## src/rtl/hermes_switch_control.sv

```systemverilog
// -----------------------------------------------------------------------------
// hermes_switch_control
// Routing and arbitration control for one Hermes mesh NoC router. Picks one
// pending header request by round-robin, computes its XY output port,
// allocates that output, and maintains the crossbar connection tables.
// An output is released on the falling edge of the owning input's sending_i.
//
// Ports:
//   clk_i      clock
//   rst_i      asynchronous active-high reset
//   req_i      per-input header request
//   header_i   per-input target address (upper half X, lower half Y)
//   sending_i  per-input "packet in flight" flag
//   ack_o      one-cycle grant pulse to the selected input
//   outport_o  per-input output port it drives (EAST=0..LOCAL=4)
//   inport_o   per-output input connected to it
//   out_en_o   per-output allocation valid
// -----------------------------------------------------------------------------
module hermes_switch_control #(
   parameter int                    NPORT      = 5,
   parameter int                    ADDR_WIDTH = 8,
   parameter logic [ADDR_WIDTH-1:0] ADDRESS    = 8'h00
) (
   input  logic                                  clk_i,
   input  logic                                  rst_i,
   input  logic [NPORT-1:0]                      req_i,
   input  logic [NPORT-1:0][ADDR_WIDTH-1:0]      header_i,
   input  logic [NPORT-1:0]                      sending_i,
   output logic [NPORT-1:0]                      ack_o,
   output logic [NPORT-1:0][2:0]                 outport_o,
   output logic [NPORT-1:0][2:0]                 inport_o,
   output logic [NPORT-1:0]                      out_en_o
);

   localparam logic [2:0] P_EAST  = 3'd0;
   localparam logic [2:0] P_WEST  = 3'd1;
   localparam logic [2:0] P_NORTH = 3'd2;
   localparam logic [2:0] P_SOUTH = 3'd3;
   localparam logic [2:0] P_LOCAL = 3'd4;

   localparam int HALF = ADDR_WIDTH / 2;
   localparam logic [HALF-1:0] LX = ADDRESS[ADDR_WIDTH-1:HALF];
   localparam logic [HALF-1:0] LY = ADDRESS[HALF-1:0];

   localparam logic [NPORT-1:0] ONE_HOT0 = {{(NPORT-1){1'b0}}, 1'b1};

   typedef enum logic [1:0] {
      S_IDLE  = 2'd0,
      S_ARB   = 2'd1,
      S_ROUTE = 2'd2,
      S_GRANT = 2'd3
   } state_t;

   state_t                  state_q;
   logic [2:0]              ptr_q;
   logic [2:0]              sel_q;
   logic [2:0]              tgt_q;
   logic [NPORT-1:0]        out_en_q;
   logic [NPORT-1:0]        out_en_d;
   logic [NPORT-1:0][2:0]   outport_q;
   logic [NPORT-1:0][2:0]   inport_q;
   logic [NPORT-1:0]        sending_q;

   logic [2:0]              pick_s;
   logic [2:0]              route_s;
   logic                    grant_s;
   logic [NPORT-1:0]        release_s;

   // First requester strictly after ptr, wrapping; returns ptr if none.
   function automatic logic [2:0] rr_pick(input logic [2:0] ptr,
                                          input logic [NPORT-1:0] req);
      logic [2:0] idx;
      logic       found;
      rr_pick = ptr;
      found   = 1'b0;
      for (int k = 1; k <= NPORT; k++) begin
         idx = 3'((32'(ptr) + k) % NPORT);
         if (!found && req[idx]) begin
            rr_pick = idx;
            found   = 1'b1;
         end else begin
            found   = found;
         end
      end
   endfunction

   // XY routing: resolve X first, then Y, else deliver locally.
   function automatic logic [2:0] xy_route(input logic [ADDR_WIDTH-1:0] hdr);
      logic [HALF-1:0] tx;
      logic [HALF-1:0] ty;
      tx = hdr[ADDR_WIDTH-1:HALF];
      ty = hdr[HALF-1:0];
      if (tx > LX) begin
         xy_route = P_EAST;
      end else if (tx < LX) begin
         xy_route = P_WEST;
      end else if (ty > LY) begin
         xy_route = P_NORTH;
      end else if (ty < LY) begin
         xy_route = P_SOUTH;
      end else begin
         xy_route = P_LOCAL;
      end
   endfunction

   assign pick_s  = rr_pick(ptr_q, req_i);
   assign route_s = xy_route(header_i[sel_q]);

   // Grant uses the pre-release allocation, so a same-edge release of the
   // target output refuses the grant; the request retries next round.
   assign grant_s = (state_q == S_GRANT) && req_i[sel_q] && !out_en_q[tgt_q];

   // Ack is combinational so an asynchronous reset removes it immediately.
   assign ack_o = grant_s ? (ONE_HOT0 << sel_q) : {NPORT{1'b0}};

   // Release detection: falling sending_i on an input that owns its output.
   always_comb begin
      release_s = {NPORT{1'b0}};
      for (int i = 0; i < NPORT; i++) begin
         if (sending_q[i] && !sending_i[i] &&
             out_en_q[outport_q[i]] && (inport_q[outport_q[i]] == 3'(i))) begin
            release_s[outport_q[i]] = 1'b1;
         end else begin
            release_s = release_s;
         end
      end
   end

   // Next allocation vector: releases clear, a grant sets its target bit.
   always_comb begin
      out_en_d = out_en_q & ~release_s;
      if (grant_s) begin
         out_en_d = out_en_d | (ONE_HOT0 << tgt_q);
      end else begin
         out_en_d = out_en_d;
      end
   end

   // Control FSM plus allocation and connection-table registers.
   always_ff @(posedge clk_i or posedge rst_i) begin
      if (rst_i) begin
         state_q   <= S_IDLE;
         ptr_q     <= P_LOCAL;
         sel_q     <= 3'd0;
         tgt_q     <= 3'd0;
         out_en_q  <= {NPORT{1'b0}};
         outport_q <= {NPORT{3'b000}};
         inport_q  <= {NPORT{3'b000}};
         sending_q <= {NPORT{1'b0}};
      end else begin
         sending_q <= sending_i;
         out_en_q  <= out_en_d;
         if (grant_s) begin
            outport_q[sel_q] <= tgt_q;
            inport_q[tgt_q]  <= sel_q;
         end else begin
            outport_q <= outport_q;
         end
         case (state_q)
            S_IDLE: begin
               if (|req_i) state_q <= S_ARB;
               else        state_q <= S_IDLE;
            end
            S_ARB: begin
               if (|req_i) begin
                  sel_q   <= pick_s;
                  ptr_q   <= pick_s;
                  state_q <= S_ROUTE;
               end else begin
                  state_q <= S_IDLE;
               end
            end
            S_ROUTE: begin
               tgt_q   <= route_s;
               state_q <= S_GRANT;
            end
            S_GRANT: begin
               state_q <= S_IDLE;
            end
            default: begin
               state_q <= S_IDLE;
            end
         endcase
      end
   end

   assign out_en_o  = out_en_q;
   assign outport_o = outport_q;
   assign inport_o  = inport_q;

endmodule

```

## config.mk

```make
export PLATFORM = ihp-sg13g2
export DESIGN_NAME = hermes_switch_control
export DESIGN_NICKNAME = d
export VERILOG_FILES = /design/src/rtl/hermes_switch_control.sv
export SDC_FILE = /design/constraint.sdc
export NUM_CORES = 1
export LEC_CHECK = 0
export ABC_AREA = 1
export ABC_CLOCK_PERIOD_IN_PS = 1700
export CORE_MARGIN = 20
export CORE_UTILIZATION = 50
export CTS_CLUSTER_SIZE = 8
export DETAILED_ROUTE_END_ITERATION = 16
export DONT_BUFFER_PORTS = 1
export PLACE_DENSITY = 0.74
export SLEW_MARGIN = 20
export SYNTH_ARGS = -nofsm -noshare
export SYNTH_HDL_FRONTEND = slang
export SYNTH_SLANG_ARGS = --single-unit
```

## constraint.sdc

```tcl
create_clock -name clk_i -period 1.7 [get_ports clk_i]
set_clock_uncertainty 0.05 [all_clocks]
set_input_delay 0.17 -clock clk_i [delete_from_list [all_inputs] [get_ports clk_i]]
set_output_delay 0.17 -clock clk_i [all_outputs]
set_load 0.02 [all_outputs]
```

==> flow_metrics.py <==
metrics = {
    "logic_synthesis": {
        "ff_latch_count_synth": 35,
        "syn_area_um2": 4700,
        "synth_sequential_area_ratio": 0.365,
        "ys_types": 26,
        "synth_area_leader_cell": "dfrbpq_1",
        "netlist_instances": 392,
        "yosys_warnings": 1,
        "synthFlopType": "dfrbpq_1",
        "synth.area.top_cells": "dfrbpq_1 (37%), nand2_1 (12%), o21ai_1 (7.3%), nor2_1 (6.6%), inv_1 (5.6%)",
        "synthDominantCellAreaShare": 0.365,
        "synthesis.area_per_instance_um2": 12.0,
    },
    "setup_path": {
        "reg2reg_depth": 15,
        "cp-start-kind": "flop",
        "critPathMaxFanout": 7,
        "cp.required_ps": 1480,
        "critical_path.reg2reg.startpoint": "ptr_q[0]",
        "cp_data_arrival_time_ps": 1460,
        "timing.setup.critical_path_class": "reg -> out",
        "crit_path_start": "ptr_q[0]",
        "reg2reg_slack_ps": 30,
        "critPathCapture": "ack_o[3]",
        "worstReg2RegEnd": "outport_o[7]",
        "critical_path.endpoint_type": "output port",
    },
    "cts": {
        "cts.clk_slew.worst_paths_ps": 40,
        "cts_buffers": 9,
        "cts_max_path_buffers": 2,
        "cts_tree": "built",
        "clock_latency_ps": 220,
        "clock_tree.htree_level_count": 3,
        "cts.sinks": 35,
        "clock-root-buffer": "buf_4",
    },
    "placement": {
        "dp.final_hpwl_um": 9470,
        "final_wtd_congestion": 0.549,
        "place_inst": 415,
        "placement.io_buffers": 0,
    },
    "routing": {
        "remaining_drc_errors": 0,
        "initialDrtViolationCount": 203,
        "num_vias": 2856,
        "drt-pass1-iter-count": 4,
        "ant_nets": 0,
        "totalWireLength_um": 11900,
        "detail_route.wl_per_cell_um": 26.4,
        "vias_per_cell": 6.33,
    },
    "floorplan": {
        "die-area_um2": 18700,
        "start_util": 0.537,
        "fp-row-count": 24,
        "dieWidth_um": 137,
        "chipHeight_um": 137,
        "num_tap_cells": 0,
        "core_area_um2": 8750,
        "boundaryPins": 92,
    },
    "run_status": {
        "outcome": "finished clean",
    },
    "finish": {
        "finalNetCount": 500,
        "register_area_um2": 1720,
        "layout.cells.most_common": "nand2_1",
        "layout.cells.most_common_list": "nand2_1 (72), inv_1 (48), o21ai_1 (38), buf_1 (38), nor2_1 (37)",
        "antenna_cells_inserted": 0,
        "post_layout_nonfiller_instances": 451,
        "growth_of_design_area_from_synthesis_to_finish_pct": 13.8,
        "multiInputGateArea_um2": 2610,
        "layout-drive-gt1-share": 0.124,
        "filler_cell_count": 507,
        "final_core_utilization": 0.611,
    },
    "power": {
        "static-leakage-power_nw": 231,
        "power_density_nw_per_um2": 842,
        "irDropWorstVdd_v": 0.0128,
    },
    "grt": {
        "grt.total_usage": 0.0836,
        "first_global_vias": 2657,
        "overflow": 0,
        "antenna_violations_before_repair": 0,
        "wire_length_of_the_first_global_routing_pass_um": 17900,
        "grt_start_max_net_pins": 9,
    },
    "sta": {
        "total_negative_slack_ps": 0,
        "finalMaxSlewViolations": 0,
        "maxClockFrequency_mhz": 596,
        "timing.final.hold_violations": 0,
        "setup_viol": 0,
        "layout_worst_path_cycle_share": 0.987,
        "unrepaired_setup_endpoints_after_global_routing": "yes",
        "timing_worst_slew_pin_value_ps": 372,
        "maxSlewHeadroom": 0.851,
        "final_period_minus_worst_setup_slack_ps": 1680,
        "max_fanout_violation_count": 0,
    },
    "flow_run": {
        "cap_violations": 0,
    },
    "hold_path": {
        "hold_path.class": "in -> async",
    },
}
==> cell families (layout without fill, tap and decap cells) <==
group	Yosys count	in the layout	share of synthesized area
AO/OA/AOI/OAI	70	70	0.141
XOR/XNOR	2	2	0.00618
buffers and inverters	67	114	0.0939
flip-flops	35	35	0.365
other	1	13	0.00155
AND/OR/NAND/NOR	217	217	0.392
==> flip-flops by register name, summed over array words and instances, names as in the netlist <==
name and count:
state_q 2, outport_o 10, out_en_o 3, sel_q 1
sending_q 5, tgt_q 2, ptr_q 3, inport_o 9
==> stage by stage <==
step	hold WS (ps)	area, um^2	setup WS (ps)	total power [mW]
after global routing	126	5350	-92.1	4.82
after floorplan	152	4780	138	3.29
after CTS	115	5120	3.09	4.25
after global placement	153	4830	64.4	3.77
final	115	5350	22.5	4.50
after detailed placement	153	4830	20.8	3.80
==> synth_stat cells, types with 2 or more instances <==
cell and n:
a21oi_1 21, a221oi_1 2, a22oi_1 8, buf_1 16, buf_2 2, dfrbpq_1 35, inv_1 48, nand2_1 79
nand2_2 9, nand2b_1 6, nand3_1 22, nand3b_1 7, nand4_1 11, nor2_1 43, nor2_2 2, nor2b_1 10
nor3_1 18, nor4_1 7, o21ai_1 38, xnor2_1 2
==> per-layer routing <==
layer	wire length, um	vias up	GRT usage
Metal1	-	1422	-
Metal4	735	0	0
Metal2	6430	1300	0.229
Metal3	4750	134	0.120
Metal5	0	-	0
==> where the power goes <==
part	switching (mW)	internal (mW)
Clock	0.194	0.203
Combinational	1.36	0.844
Sequential	0.377	1.52
==> how the worst min path moves through the flow <==
stage,start,end,cells past startpoint
6_report,rst_i,inport_o[14],1
5_1_grt,rst_i,inport_o[14],1
4_1_cts,rst_i,inport_o[14],1
3_5_place_dp,sending_i[0],sending_q[0],0
3_3_place_gp,sending_i[0],sending_q[0],0
2_1_floorplan,sending_i[0],sending_q[0],0
==> critical path, cell delays in order (launching register included) <==
cell      delay, ps
dfrbpq_2        240
buf_8           100
nand2_2          90
nor2_1          110
nor4_2           70
o21ai_1         120
nand2_2         100
nor2_1          140
nand3_1         120
inv_1            50
buf_2           100
==> repair_timing <==
item,in CTS,in global routing
endpoints found under the setup margin,6,13
hold buffers,5,0
setup buffers,5,13
pin swaps,2,11
gates resized for setup,5,31
hold endpoints to repair,5,0
==> layout make-up <==
| cell class | count | area share |
|---|---|---|
| tie | 13 | 0.0177 |
| inverter | 48 | 0.0513 |
| multi-input combinational | 289 | 0.489 |
| timing repair buffer | 52 | 0.0906 |
| sequential | 35 | 0.322 |
| clock inverter | 5 | 0.00509 |
| clock buffer | 9 | 0.0244 |
Power figures use the tool's default switching activity.
